--- config.mk ---
export PLATFORM = asap7
export DESIGN_NAME = player_hit_edge_detect_flat
export DESIGN_NICKNAME = d
export VERILOG_FILES = /design/src/rtl/player_hit_edge_detect_if.sv /design/src/rtl/player_hit_edge_detect.sv /design/src/flat_wrapper.sv
export SDC_FILE = /design/constraint.sdc
export NUM_CORES = 1
export LEC_CHECK = 0
export BUFFER_PORTS_ARGS = -buffer_cell BUFx2_ASAP7_75t_R
export CORE_AREA = 0.5 0.5 8.7 8.9
export CORNER = WC
export DETAILED_ROUTE_END_ITERATION = 7
export DIE_AREA = 0 0 9.2 9.4
export PLACE_DENSITY = 0.79
export SLEW_MARGIN = 20
export SYNTH_ARGS = -nofsm -noshare
export SYNTH_HDL_FRONTEND = slang
export SYNTH_SLANG_ARGS = --single-unit
--- constraint.sdc ---
# times in ps, capacitances in fF
create_clock -name clk -period 470 [get_ports clk]
set_input_delay 23.5 -clock clk [delete_from_list [all_inputs] [get_ports clk]]
set_output_delay 23.5 -clock clk [all_outputs]
set_load 1 [all_outputs]
--- src/rtl/player_hit_edge_detect_if.sv ---
// rtl/player_hit_edge_detect_if.sv - raster/collision signal bundle for player_hit_edge_detect
// HIT_COUNT_EN adds the hitCount return signal.
interface player_hit_edge_detect_if;
  logic               startOfFrame;
  logic        [10:0] pixelX;
  logic        [10:0] pixelY;
  logic signed [10:0] playerTopLeftX;
  logic signed [10:0] playerTopLeftY;
  logic               playerDR;
  logic               wallDR;
  logic               collision;
  logic        [3:0]  HitEdgeCode;
  logic               collisionPulse;
`ifdef HIT_COUNT_EN
  logic        [7:0]  hitCount;
`endif

  modport master (
    output startOfFrame, pixelX, pixelY, playerTopLeftX, playerTopLeftY, playerDR, wallDR,
`ifdef HIT_COUNT_EN
    input  hitCount,
`endif
    input  collision, HitEdgeCode, collisionPulse
  );

  modport slave (
    input  startOfFrame, pixelX, pixelY, playerTopLeftX, playerTopLeftY, playerDR, wallDR,
`ifdef HIT_COUNT_EN
    output hitCount,
`endif
    output collision, HitEdgeCode, collisionPulse
  );
endinterface

--- src/rtl/player_hit_edge_detect.sv ---
// rtl/player_hit_edge_detect.sv - per-frame player/wall overlap classifier by player box edge
// HIT_COUNT_EN adds a saturating per-frame overlap pixel counter on hitCount.
module player_hit_edge_detect #(
  parameter int OBJECT_WIDTH_X = 64,
  parameter int OBJECT_HIGHT_Y = 64,
  parameter int EDGE_MARGIN    = 4
) (
  input logic                   clk,
  input logic                   reset,
  player_hit_edge_detect_if.slave bus
);
  localparam logic signed [11:0] BOX_W   = 12'(OBJECT_WIDTH_X);
  localparam logic signed [11:0] BOX_H   = 12'(OBJECT_HIGHT_Y);
  localparam logic signed [11:0] MARGIN  = 12'(EDGE_MARGIN);
  localparam logic signed [11:0] RIGHT_B = 12'(OBJECT_WIDTH_X - EDGE_MARGIN);
  localparam logic signed [11:0] BOTTOM_B = 12'(OBJECT_HIGHT_Y - EDGE_MARGIN);

  typedef enum logic {SYNC_ST, ACC_ST} state_t;
  state_t state, state_next;
  logic   accepting, latch;

  logic               hit1;
  logic signed [11:0] off_x, off_y, diff_x, diff_y;
  logic               in_box, hit2;
  logic        [3:0]  edges;

  logic        [3:0]  acc_edge, edge_out;
  logic               acc_hit, coll_out, pulse_out;

  always_ff @(posedge clk or posedge reset) begin
    if (reset) state <= SYNC_ST;
    else       state <= state_next;
  end

  // Only the first startOfFrame after reset matters; from then on every frame is whole.
  always_comb begin
    state_next = state;
    if (state == SYNC_ST && bus.startOfFrame) state_next = ACC_ST;
  end

  always_comb begin
    accepting = (state == ACC_ST);
    latch     = accepting && bus.startOfFrame;
  end

  always_comb begin
    diff_x = {1'b0, bus.pixelX} - {bus.playerTopLeftX[10], bus.playerTopLeftX};
    diff_y = {1'b0, bus.pixelY} - {bus.playerTopLeftY[10], bus.playerTopLeftY};
  end

  always_ff @(posedge clk or posedge reset) begin
    if (reset) begin
      hit1  <= 1'b0;
      off_x <= '0;
      off_y <= '0;
    end else begin
      hit1  <= bus.playerDR && bus.wallDR && (accepting || bus.startOfFrame);
      off_x <= diff_x;
      off_y <= diff_y;
    end
  end

  // Overlap outside the player box is a renderer artefact and is dropped entirely.
  always_comb begin
    in_box = !off_x[11] && !off_y[11] && (off_x < BOX_W) && (off_y < BOX_H);
    hit2   = hit1 && in_box;
    edges  = {off_x < MARGIN, off_y < MARGIN, off_x >= RIGHT_B, off_y >= BOTTOM_B} & {4{hit2}};
  end

  always_ff @(posedge clk or posedge reset) begin
    if (reset) begin
      acc_edge  <= '0;
      acc_hit   <= 1'b0;
      edge_out  <= '0;
      coll_out  <= 1'b0;
      pulse_out <= 1'b0;
    end else begin
      pulse_out <= 1'b0;
      if (latch) begin
        edge_out  <= acc_edge | edges;
        coll_out  <= acc_hit | hit2;
        pulse_out <= acc_hit | hit2;
        acc_edge  <= '0;
        acc_hit   <= 1'b0;
      end else if (accepting) begin
        acc_edge  <= acc_edge | edges;
        acc_hit   <= acc_hit | hit2;
      end
    end
  end

  assign bus.HitEdgeCode    = edge_out;
  assign bus.collision      = coll_out;
  assign bus.collisionPulse = pulse_out;

`ifdef HIT_COUNT_EN
  logic [7:0] acc_cnt, cnt_out, cnt_next;

  always_comb begin
    cnt_next = acc_cnt;
    if (hit2 && acc_cnt != 8'hFF) cnt_next = acc_cnt + 8'd1;
  end

  always_ff @(posedge clk or posedge reset) begin
    if (reset) begin
      acc_cnt <= '0;
      cnt_out <= '0;
    end else if (latch) begin
      cnt_out <= cnt_next;
      acc_cnt <= '0;
    end else if (accepting) begin
      acc_cnt <= cnt_next;
    end
  end

  assign bus.hitCount = cnt_out;
`endif
endmodule

--- src/flat_wrapper.sv ---
// flat-port wrapper written by rule: the top's interface ports become plain ports
module player_hit_edge_detect_flat 
#(
  parameter int OBJECT_WIDTH_X = 64,
  parameter int OBJECT_HIGHT_Y = 64,
  parameter int EDGE_MARGIN    = 4
)
  (clk, reset, bus_startOfFrame, bus_pixelX, bus_pixelY, bus_playerTopLeftX, bus_playerTopLeftY, bus_playerDR, bus_wallDR, bus_collision, bus_HitEdgeCode, bus_collisionPulse);
  player_hit_edge_detect_if bus_i ();
  input logic clk;
  input logic reset;
  input wire logic [$bits(bus_i.startOfFrame)-1:0] bus_startOfFrame;
  input wire logic [$bits(bus_i.pixelX)-1:0] bus_pixelX;
  input wire logic [$bits(bus_i.pixelY)-1:0] bus_pixelY;
  input wire logic [$bits(bus_i.playerTopLeftX)-1:0] bus_playerTopLeftX;
  input wire logic [$bits(bus_i.playerTopLeftY)-1:0] bus_playerTopLeftY;
  input wire logic [$bits(bus_i.playerDR)-1:0] bus_playerDR;
  input wire logic [$bits(bus_i.wallDR)-1:0] bus_wallDR;
  output wire logic [$bits(bus_i.collision)-1:0] bus_collision;
  output wire logic [$bits(bus_i.HitEdgeCode)-1:0] bus_HitEdgeCode;
  output wire logic [$bits(bus_i.collisionPulse)-1:0] bus_collisionPulse;
  assign bus_i.startOfFrame = bus_startOfFrame;
  assign bus_i.pixelX = bus_pixelX;
  assign bus_i.pixelY = bus_pixelY;
  assign bus_i.playerTopLeftX = bus_playerTopLeftX;
  assign bus_i.playerTopLeftY = bus_playerTopLeftY;
  assign bus_i.playerDR = bus_playerDR;
  assign bus_i.wallDR = bus_wallDR;
  assign bus_collision = bus_i.collision;
  assign bus_HitEdgeCode = bus_i.HitEdgeCode;
  assign bus_collisionPulse = bus_i.collisionPulse;
  player_hit_edge_detect #(.OBJECT_WIDTH_X(OBJECT_WIDTH_X), .OBJECT_HIGHT_Y(OBJECT_HIGHT_Y), .EDGE_MARGIN(EDGE_MARGIN)) u_core (.clk(clk), .reset(reset), .bus(bus_i));
endmodule
Word level (Yosys, flattened, before mapping)
Cells that the tools add are included.

word-level totals
  register bits after elaboration = 37
  bits in latches = 0
  bits in writable memories = 0
  bits in read-only memories = 0
  output and inout bits = 6
  memories kept = 0

operators by class
  add/sub/neg operators = 2
  multipliers = 0
  div/mod/pow operators = 0
  order comparisons = 6
  equal/unequal tests = 0
  shift operators = 0
  multiplexer cells = 5
  bitwise operators = 4
  reductions and logical operators = 12

operators with widths
  operator                                                                              count
  12-bit by 7-bit greater-or-equal comparator with 1-bit output, second input constant  2
  12-bit by 4-bit < comparator with 1-bit output, second input constant                 2
  12-bit by 8-bit < comparator with 1-bit output, second input constant                 2
  11-bit by 12-bit subtractor with 12-bit output                                        2
  1-bit logical AND                                                                     8
  4-bit 2-to-1 mux                                                                      2
  4-bit bitwise AND                                                                     1
  4-bit OR                                                                              1
  1-bit 2-to-1 mux                                                                      3
  1-bit zero test                                                                       2
  2-bit nonzero test                                                                    1
  1-bit logical OR                                                                      1
  1-bit NOT                                                                             1
  1-bit OR                                                                              1

Depth between registers and ports, before layout
Gate-level depths: netlist of run 1.

  depth in word-level cells = 9
  depth in mapped cells = 6
  gate-level depth less buffers = 6

Worst setup path before layout of run 1
No wires, ideal clock.

  path kind = reg2reg
  start = register u_core.off_x[11]
  end = register u_core.acc_edge[1]
  data arrival time = 337.8 ps
  setup slack = 96.0 ps
  stages on the path, launching flop included = 7
  path buffers = 0
  period minus slack after synthesis = 374.0 ps
  cells stage by stage = DFFASRHQNx1 -> AND4x1 -> AND4x1 -> NAND2x1 -> OR5x1 -> OA21x2 -> NOR2x1

between the ends
  longest elaborated chain between the ends = 9
  elaborated cells on any way between the ends = 11
  those cells by class = order compare (2); mux (2); bitwise (2); reduce/logical (5)

ends and longest elaborated chain
  item                                                                                    line                          RTL
  from (decl)                                                                             player_hit_edge_detect.sv:23  logic signed [11:0] off_x, off_y, diff_x, diff_y;
  from (signal assigned)                                                                  player_hit_edge_detect.sv:58  off_x <= diff_x;
  branches (longest 5 deep; another with 12-bit by 8-bit < comparator with 1-bit output)  -
  4-bit bitwise AND *                                                                     player_hit_edge_detect.sv:67  edges = {off_x < MARGIN, off_y < MARGIN, off_x >= RIGHT_B, off_y >= BOTTOM_B} & {4{hit2}};
  4-bit OR *                                                                              player_hit_edge_detect.sv:86  acc_edge <= acc_edge | edges;
  4-bit 2-to-1 mux *                                                                      player_hit_edge_detect.sv:85  end else if (accepting) begin
  4-bit 2-to-1 mux *                                                                      player_hit_edge_detect.sv:79  if (latch) begin
  to (signal assigned)                                                                    player_hit_edge_detect.sv:86
  to (decl)                                                                               player_hit_edge_detect.sv:27  logic [3:0] acc_edge, edge_out;

Every way passes the cells marked *. The select of a mux whose other input is x is not followed.
A chain may end at the register's enable or synchronous reset.

Worst setup path after layout of run 1
Same ends and word-level chain as after synthesis.

==> reports/metrics.yaml, run 1 <==
logic_synthesis:
  yosys.cell_types.count: 29
  ys_top_cells_by_count: "INVx1 (47), DFFASRHQNx1 (33), XNOR2x2 (30), OA21x2 (14)"
  syn_avg_cell_area_sq_um: 0.143
  syn_area_sq_um: 36.0
  ys.flop_type: "DFFASRHQNx1"
  synth_seq_area_share_pct: 34.8
  synth_top_area_cell: "DFFASRHQNx1"
  synthMostInstantiatedCell: "INVx1"
  async_reset_ff_share_pct: 100
  ys_warn_count: 1
  netlist_top_cells_area: "DFFASRHQNx1 (35%), XNOR2x2 (13%), OA31x2 (6.7%)"
  syn_inst: 251
  yosysTopAreaCellShare_pct: 34.8
  synth_seq_cells: 33
clocking:
  clock-sinks: 33
  path_clk_slew_ps: 50
  ctsHoldBuffers: 11
  cts_made_buffers: 5
  clock_path_buffers: 2
  clkLatencyLatePin_ps: 79
  root_buffer: "BUFx2"
  tritoncts: "built"
  cts_setup_buffers: 0
  htree_levels: 2
  cts_resized: 0
routing:
  drt_iter0_markers: 27
  drtAntennaViolNets: 0
  vias_per_cell: 5.81
  wire_per_inst_um: 1.23
  wl_m3_um: 274
  wl_m4_um: 33
  route.detailed.drc: 0
  drt_first_pass_iters: 3
  num_vias: 2421
  routed_wl_um: 511
  m2Wirelength_um: 185
die:
  dieArea_sq_um: 86.5
  io_pins: 55
  die_h_um: 9.40
  start_util_pct: 54.4
  die_w_um: 9.20
  core_sq_um: 66.0
  num_rows: 30
global_routing:
  gr-usage-all-layers_pct: 7.90
  grt_max_degree: 34
  grt_pass1_vias: 2463
  grt_pass1_wl_um: 910
  grt-ovfl-total: 0
status:
  outcome: "complete, no violations"
layout:
  fin_area_sq_um: 44.6
  n_antenna_cell: 0
  area_growth_pct: 23.9
  fin_nets: 405
  drive_above_1_share_pct: 49.9
timing:
  final-setup-viol-count: 0
  slew_violations: 0
  post-route-period-util_pct: 84.4
  tns_ps: 0
  slew_headroom_pct: 35.8
  fin_skew_ps: 9.22
  period_needed_ps: 397
  grt_setup_unrepaired: "false"
  max_slew.worst_pin.slew_ps: 205
  fmax_mhz: 2520
  finalHoldViolations: 0
critical_path:
  crit_arrival_ps: 447
  crit_start: "u_core.off_x[11]$_DFF_PP0_"
  crit_path_frequent_cell: "AND4x1"
  timing.rr.end: "u_core.acc_edge[1]$_DFFE_PP0P_"
  r2r_start: "u_core.off_x[11]$_DFF_PP0_"
  ff2ff_setup_slack_ps: 73
  crit_path_start_kind: "flip-flop"
  reg2reg_depth: 6
  path_class: "flip-flop to flip-flop"
  cp_max_fo: 7
  max_stage_delay_ps: 96
  cp-end-kind: "flip-flop"
  slowest_stage: "DFFASRHQNx1"
  path_cells: "AND4x1, AND4x1, NAND2x1, OR5x1, OA21x2, NOR2x1"
  endpoint: "u_core.acc_edge[1]$_DFFE_PP0P_"
  required_ps: 520
power_and_ir_drop:
  p_leak_nw: 395
  total_power_uw: 161
  power_density_nw_per_um2: 3600
  peakVddDrop_mv: 1.02
worst_hold_path:
  min_path_type: "primary input to flip-flop"
place:
  dp.final_hpwl_um: 444
  placed_cell_area_sq_um: 43.0
  io_buffers: 54
  gp_congestion: 0.505
run:
  max_cap_viol_count: 0
[routing by layer]
metal	track usage, %	part of all wire [%]	up-vias
M7	0	0	-
M2	15.9	36	1276
M1	-	-	1014
M4	2.52	6.5	38
M5	2.33	3.5	0
M6	0	0	0
M3	17.4	54	93
[final cells by class]
| type | instances | area, sq um |
|---|---|---|
| clock buffers | 5 | 0.365 |
| clock inverters | 3 | 0.262 |
| fillers | 375 | 21.5 |
| inverters | 47 | 2.07 |
| multi-input cells | 169 | 21.3 |
| flip-flops and latches | 33 | 12.5 |
| well taps | 60 | 1.75 |
| tie cells | 33 | 1.44 |
| repair buffers | 67 | 4.88 |
[cells in the final DEF (no fill, tap or decap), types with 2 or more instances in the layout]
master,netlist,layout
AND2x2,13,13
AND3x1,6,6
AND4x1,6,6
AO21x1,6,6
AO221x1,2,2
AO31x2,3,3
AOI211x1,3,3
AOI21x1,7,7
BUFx2,1,72
DFFASRHQNx1,33,33
INVx1,47,46
MAJx2,10,10
NAND2x1,12,12
NOR2x1,13,13
OA211x2,11,11
OA21x2,14,14
OA31x2,11,11
OR2x2,5,5
OR3x1,4,4
OR4x1,2,2
TIEHIx1,1,33
XNOR2x1,2,2
XNOR2x2,30,30
XOR2x2,4,4
[flip-flops by register name (all words and copies together), names as in the netlist]
| signal | cells |
|---|---|
| u_core.accepting | 1 |
| u_core.hit1 | 1 |
| u_core.off_y | 10 |
| u_core.acc_hit | 1 |
| u_core.off_x | 10 |
| u_core.bus.collision | 1 |
| u_core.bus.collisionPulse | 1 |
| u_core.bus.HitEdgeCode | 4 |
| u_core.acc_edge | 4 |
[worst min path at each step]
stage,from,endpoint,slack (ps),cells past startpoint
3_5_place_dp,bus_playerDR,u_core.hit1$_DFF_PP0_,52,2
5_1_grt,bus_startOfFrame,u_core.accepting$_DFFE_PP0P_,2,3
6_report,bus_startOfFrame,u_core.accepting$_DFFE_PP0P_,5,3
2_1_floorplan,bus_playerDR,u_core.hit1$_DFF_PP0_,24,1
4_1_cts,bus_pixelX[3],u_core.off_x[3]$_DFF_PP0_,2,3
3_3_place_gp,bus_playerDR,u_core.hit1$_DFF_PP0_,51,2
[power by group]
group	switching, mW	leakage [nW]	internal [mW]
sequential	0.00374	76.8	0.0624
clock	0.0238	8.96	0.0113
combinational	0.0253	309	0.0337
total	0.0528	395	0.107
[stage by stage]
step / setup slack [ps] / instances / hold slack (ps) / util, %
6_report: 73.4 / 417 / 5.15 / 67.5
5_1_grt: 59.8 / 417 / 1.92 / 67.5
4_1_cts: 74.9 / 415 / 1.87 / 67.2
3_5_place_dp: 81.0 / 396 / 51.9 / 65.1
3_3_place_gp: 88.8 / 396 / 51.2 / 65.1
2_1_floorplan: 96.0 / 283 / 24.1 / -
[worst max-delay path: cells and delay by family, from the launching register on]
kind               cells  cell delay (ps)
and+or+nand+nor        5              230
DFF                    1               96
AOI/OAI and AO/OA      1               43
[cells by family after synthesis]
logic type | count (synthesis) | share of synthesized area [%]
other | 1 | 0.122
adders and majority gates | 10 | 3.65
DFF | 33 | 34.8
xor gates and xnor gates | 36 | 16.1
AOI/OAI and AO/OA | 60 | 23.4
buffers and inverters | 48 | 5.92
and+or+nand+nor | 63 | 15.9
(Power assumes the default switching activity.)
==> inputs of run 2 (changes only) <==
Clock period 470 ps to 380 ps, I/O delays scaled along.
==> run 2 against run 1 <==
Compared with the run above: first-iteration DRC count grew 96%; worst hold slack better by 2.4 ps; cell area up 1.2%; utilization is 0.79 points higher; critical path depth is 1 higher; largest cell class unchanged.
==> reports/metrics.yaml, run 2 (same netlist as run 1, synthesis figures left out) <==
status:
  outcome: "complete, no violations"
die:
  io_pins: 55
  die_w_um: 9.20
  dieArea_sq_um: 86.5
  num_rows: 30
  core_sq_um: 66.0
  start_util_pct: 54.4
  die_h_um: 9.40
layout:
  fin_area_sq_um: 45.1
  mostFrequentLayoutCell: "BUFx2"
  area_growth_pct: 25.4
  fin_nets: 411
  final_cell_mix: "BUFx2 (76), INVx1 (46), DFFASRHQNx1 (33), TIEHIx1 (33), XNOR2x2 (30)"
  reg.largest.list: "u_core.off_x (10), u_core.off_y (10)"
  drive_above_1_share_pct: 50.7
  layout.cells.non_filler: 423
  n_antenna_cell: 0
timing:
  slew_violations: 0
  finalHoldViolations: 0
  fmax_mhz: 2690
  slew_headroom_pct: 34.1
  period_needed_ps: 371
  final-setup-viol-count: 0
  tns_ps: 0
  post-route-period-util_pct: 97.7
  fin_skew_ps: 7.85
  max_slew.worst_pin.slew_ps: 211
power_and_ir_drop:
  peakVddDrop_mv: 1.50
  total_power_uw: 198
  power_density_nw_per_um2: 4390
  p_leak_nw: 407
clocking:
  clkLatencyLatePin_ps: 77
  tritoncts: "built"
  clock-sinks: 33
  cts_made_buffers: 5
  root_buffer: "BUFx2"
  clock_path_buffers: 2
  path_clk_slew_ps: 50
  htree_levels: 2
place:
  gp_congestion: 0.505
  io_buffers: 54
  placed_cell_area_sq_um: 43.2
  post-place-cells: 399
  dp.final_hpwl_um: 441
routing:
  drt_first_pass_iters: 4
  num_vias: 2389
  drt_iter0_markers: 53
  routed_wl_um: 500
  route.detailed.drc: 0
  drtAntennaViolNets: 0
  wire_per_inst_um: 1.18
  vias_per_cell: 5.65
critical_path:
  r2r_start: "u_core.off_y[11]$_DFF_PP0_"
  crit_start: "u_core.off_y[11]$_DFF_PP0_"
  crit_arrival_ps: 415
  path_class: "flip-flop to flip-flop"
  required_ps: 424
  ff2ff_setup_slack_ps: 9
  cp-end-kind: "flip-flop"
  crit_path_start_kind: "flip-flop"
  cp_max_fo: 4
global_routing:
  grt_pass1_wl_um: 914
  grt-ovfl-total: 0
  grt_pass1_vias: 2507
  grt_max_degree: 34
  gr-usage-all-layers_pct: 7.75
worst_hold_path:
  min_path_type: "primary input to flip-flop"
  hold_start: "bus_pixelY[10]"
run:
  max_cap_viol_count: 0
run 2: cell count changes in the layout (fill, tap and decap cells not counted), sizes merged:
cell / change
BUF: +6
run 2: cell type report:
class	count	area (sq um)
clock inverter	3	0.262
inverter	47	2.07
fill	361	21.0
multi-input combinational	169	21.3
sequential	33	12.5
tie	33	1.44
timing repair buffer	73	5.41
tap	60	1.75
clock buffer	5	0.365
run 2: report_power, final:
| group | total (mW) | switching [mW] | internal [mW] |
|---|---|---|---|
| clock | 0.0422 | 0.0284 | 0.0138 |
| sequential | 0.0817 | 0.00449 | 0.0772 |
| combinational | 0.0741 | 0.0315 | 0.0423 |
| total | 0.198 | 0.0644 | 0.133 |
run 2: final timing paths:
kind / end / depth (start not counted)
hold reg to reg: u_core.bus.collisionPulse$_DFF_PP0_ / 1
setup reg to reg: u_core.acc_edge[0]$_DFFE_PP0P_ / 7
max in group asynchronous: u_core.acc_edge[2]$_DFFE_PP0P_ / 3
min in group asynchronous: u_core.off_y[2]$_DFF_PP0_ / 3
setup / recovery: u_core.acc_edge[0]$_DFFE_PP0P_ / 7
hold / removal: u_core.off_y[11]$_DFF_PP0_ / 4
run 2: layer usage:
metal	vias to the layer above	GRT usage [%]	routed length [um]	part of all wire [%]
M7	-	0	0	0
M6	0	0	0	0
M5	0	1.79	15	3.0
M4	32	2.43	28	5.6
M3	96	17.1	263	53
M2	1235	16.2	193	39
M1	1026	-	-	-
run 2: metrics by stage:
| step | hold WS [ps] | worst slack, ps | utilization, % |
|---|---|---|---|
| global route | 3.08 | -0.0198 | 68.3 |
| CTS | 0.506 | 4.70 | 67.8 |
| floorplan | 19.6 | 6.01 | - |
| finish | 7.60 | 8.81 | 68.3 |
| global placement | 46.9 | 17.1 | 65.4 |
| detailed placement | 47.7 | 12.0 | 65.4 |
run 2: critical path, cell delays in order (launching register included):
cell	delay, ps
DFFASRHQNx1	97
AND4x1	49
AND3x1	45
NAND2x1	21
BUFx3	35
BUFx6f	27
OA21x2	40
AOI211x1	23
run 2: timing repair:
action | 4_1_cts | 5_1_grt
setup endpoints to repair | 1 | 3
setup buffers | 0 | 2
hold buffers | 13 | 1
pin swaps | 0 | 4
hold endpoints to repair | 38 | 1
resized for setup | 1 | 0
==> inputs of run 3 (changes only) <==
Settings changed: CTS_CLUSTER_DIAMETER from default to 30, GPL_TIMING_DRIVEN from default to 0.
==> run 3 against run 2 <==
Compared with the run above: sequential share of layout area decreased by 0.25 points; die area stayed put; non-clock buffer count rose by 2; utilization up 0.62 points; worst hold slack gained 0.77 ps; clock skew is 1.2 ps higher; highest routed layer unchanged.
==> reports/metrics.yaml, run 3 (same netlist as run 1, synthesis figures left out) <==
status:
  outcome: "complete, no violations"
global_routing:
  grt_max_degree: 15
  m2_usage_pct: 16.1
  grt_pass1_wl_um: 865
  busiest_layer: "M2"
  gr-usage-all-layers_pct: 7.38
  grtUsagem3_pct: 15.4
  grt-ovfl-total: 0
  grt_pass1_vias: 2387
  gr-usage-m4_pct: 2.38
critical_path:
  cp_max_fo: 2
  crit_start: "u_core.off_x[11]$_DFF_PP0_"
  r2r_start: "u_core.off_x[11]$_DFF_PP0_"
  crit_arrival_ps: 425
  required_ps: 430
  ff2ff_setup_slack_ps: 5
  reg2reg_depth: 6
  crit_path_start_kind: "flip-flop"
  path_class: "flip-flop to flip-flop"
  cp-end-kind: "flip-flop"
  timing.rr.end: "u_core.acc_edge[1]$_DFFE_PP0P_"
  endpoint: "u_core.acc_edge[1]$_DFFE_PP0P_"
clocking:
  clock-sinks: 33
  clock_path_buffers: 2
  cts_made_buffers: 5
  root_buffer: "BUFx2"
  htree_levels: 2
  path_clk_slew_ps: 47
  tritoncts: "built"
  clkLatencyLatePin_ps: 77
die:
  io_pins: 55
  die_h_um: 9.40
  die_w_um: 9.20
  dieArea_sq_um: 86.5
  start_util_pct: 54.4
  core_sq_um: 66.0
  num_rows: 30
worst_hold_path:
  min_path_type: "primary input to flip-flop"
layout:
  mostFrequentLayoutCell: "BUFx2"
  drive_above_1_share_pct: 51.2
  n_antenna_cell: 0
  reg.largest.list: "u_core.off_x (10), u_core.off_y (10)"
  fillers: 387
  area_growth_pct: 26.5
  fin_area_sq_um: 45.5
  fin_nets: 413
  final_cell_mix: "BUFx2 (77), INVx1 (46), DFFASRHQNx1 (33), TIEHIx1 (33), XNOR2x2 (30)"
routing:
  num_vias: 2417
  wire_per_inst_um: 1.15
  vias_per_cell: 5.69
  drt_first_pass_iters: 4
  route.detailed.drc: 0
  drtAntennaViolNets: 0
  routed_wl_um: 489
  drt_iter0_markers: 32
timing:
  fin_ws_ps: 4.75
  final-setup-viol-count: 0
  finalHoldViolations: 0
  grt_setup_unrepaired: "true"
  fmax_mhz: 2660
  slew_violations: 0
  max_slew.worst_pin.slew_ps: 92.7
  fin_skew_ps: 9.08
  post-route-period-util_pct: 98.7
  slew_headroom_pct: 71.0
  period_needed_ps: 375
place:
  dp.final_hpwl_um: 424
  gp_congestion: 0.530
  io_buffers: 54
  place_ws_ps: -21.3
  placed_cell_area_sq_um: 43.3
power_and_ir_drop:
  peakVddDrop_mv: 1.90
  power_density_nw_per_um2: 4440
  total_power_uw: 202
  p_leak_nw: 413
run:
  max_cap_viol_count: 0
-- run 3: cell count changes in the layout (fill, tap and decap cells not counted), sizes merged --
cell	change
BUF	+3
INV	-1
-- run 3: worst min path at each step --
stage | cells after the start | end | start | slack [ps]
2_1_floorplan | 1 | u_core.hit1$_DFF_PP0_ | bus_playerDR | 20
3_3_place_gp | 2 | u_core.hit1$_DFF_PP0_ | bus_playerDR | 47
3_5_place_dp | 2 | u_core.off_y[3]$_DFF_PP0_ | reset | 32
4_1_cts | 3 | u_core.off_x[3]$_DFF_PP0_ | bus_pixelX[3] | 0.8
5_1_grt | 3 | u_core.off_x[9]$_DFF_PP0_ | bus_playerTopLeftX[9] | 4
6_report | 4 | u_core.off_y[11]$_DFF_PP0_ | bus_pixelY[10] | 8
-- run 3: timing repair --
item | CTS | global route
hold buffers | 12 | 3
setup buffers | 3 | 0
pin swaps | 4 | 1
gates resized for setup | 1 | 2
endpoints found under the setup margin | 2 | 7
endpoints found under the hold margin | 37 | 3
-- run 3: metrics by stage --
stage	hold WS [ps]	std cells	setup TNS, ps	utilization [%]
detailed placement	32.4	399	-47.8	65.6
CTS	0.818	422	0	68.4
global placement	47.5	397	-45.2	65.2
finish	8.37	425	0	68.9
global route	3.80	425	-11.8	68.9
floorplan	19.6	283	0	-
-- run 3: layer usage --
metal,share of wire [%],vias to the layer above,wire length (um)
M4,5.7,35,28
M6,0,0,0
M2,39,1251,190
M5,3.1,0,15
M7,0,-,0
M1,-,1030,-
M3,52,101,254
-- run 3: layout make-up --
type,count,area (sq um),share of cell area [%]
plain buffers,1,0.0729,0.160
well taps,60,1.75,3.85
tie cells,33,1.44,3.17
repair buffers,74,5.61,12.3
inverters,47,2.07,4.55
clock buffers,6,0.539,1.19
multi-input cells,169,21.3,46.9
clock inverters,2,0.160,0.353
flip-flops and latches,33,12.5,27.5
-- run 3: worst max-delay path: stages, from the launching register on --
cell         delay, ps
DFFASRHQNx1         98
AND4x1              51
AND4x1              55
NAND2x2             20
OR5x1               66
OA21x2              42
NOR2x1              16
-- run 3: power breakdown --
part	switching, mW	internal (mW)	total (mW)
Clock	0.0266	0.0194	0.0460
Combinational	0.0315	0.0426	0.0745
Sequential	0.00423	0.0772	0.0815
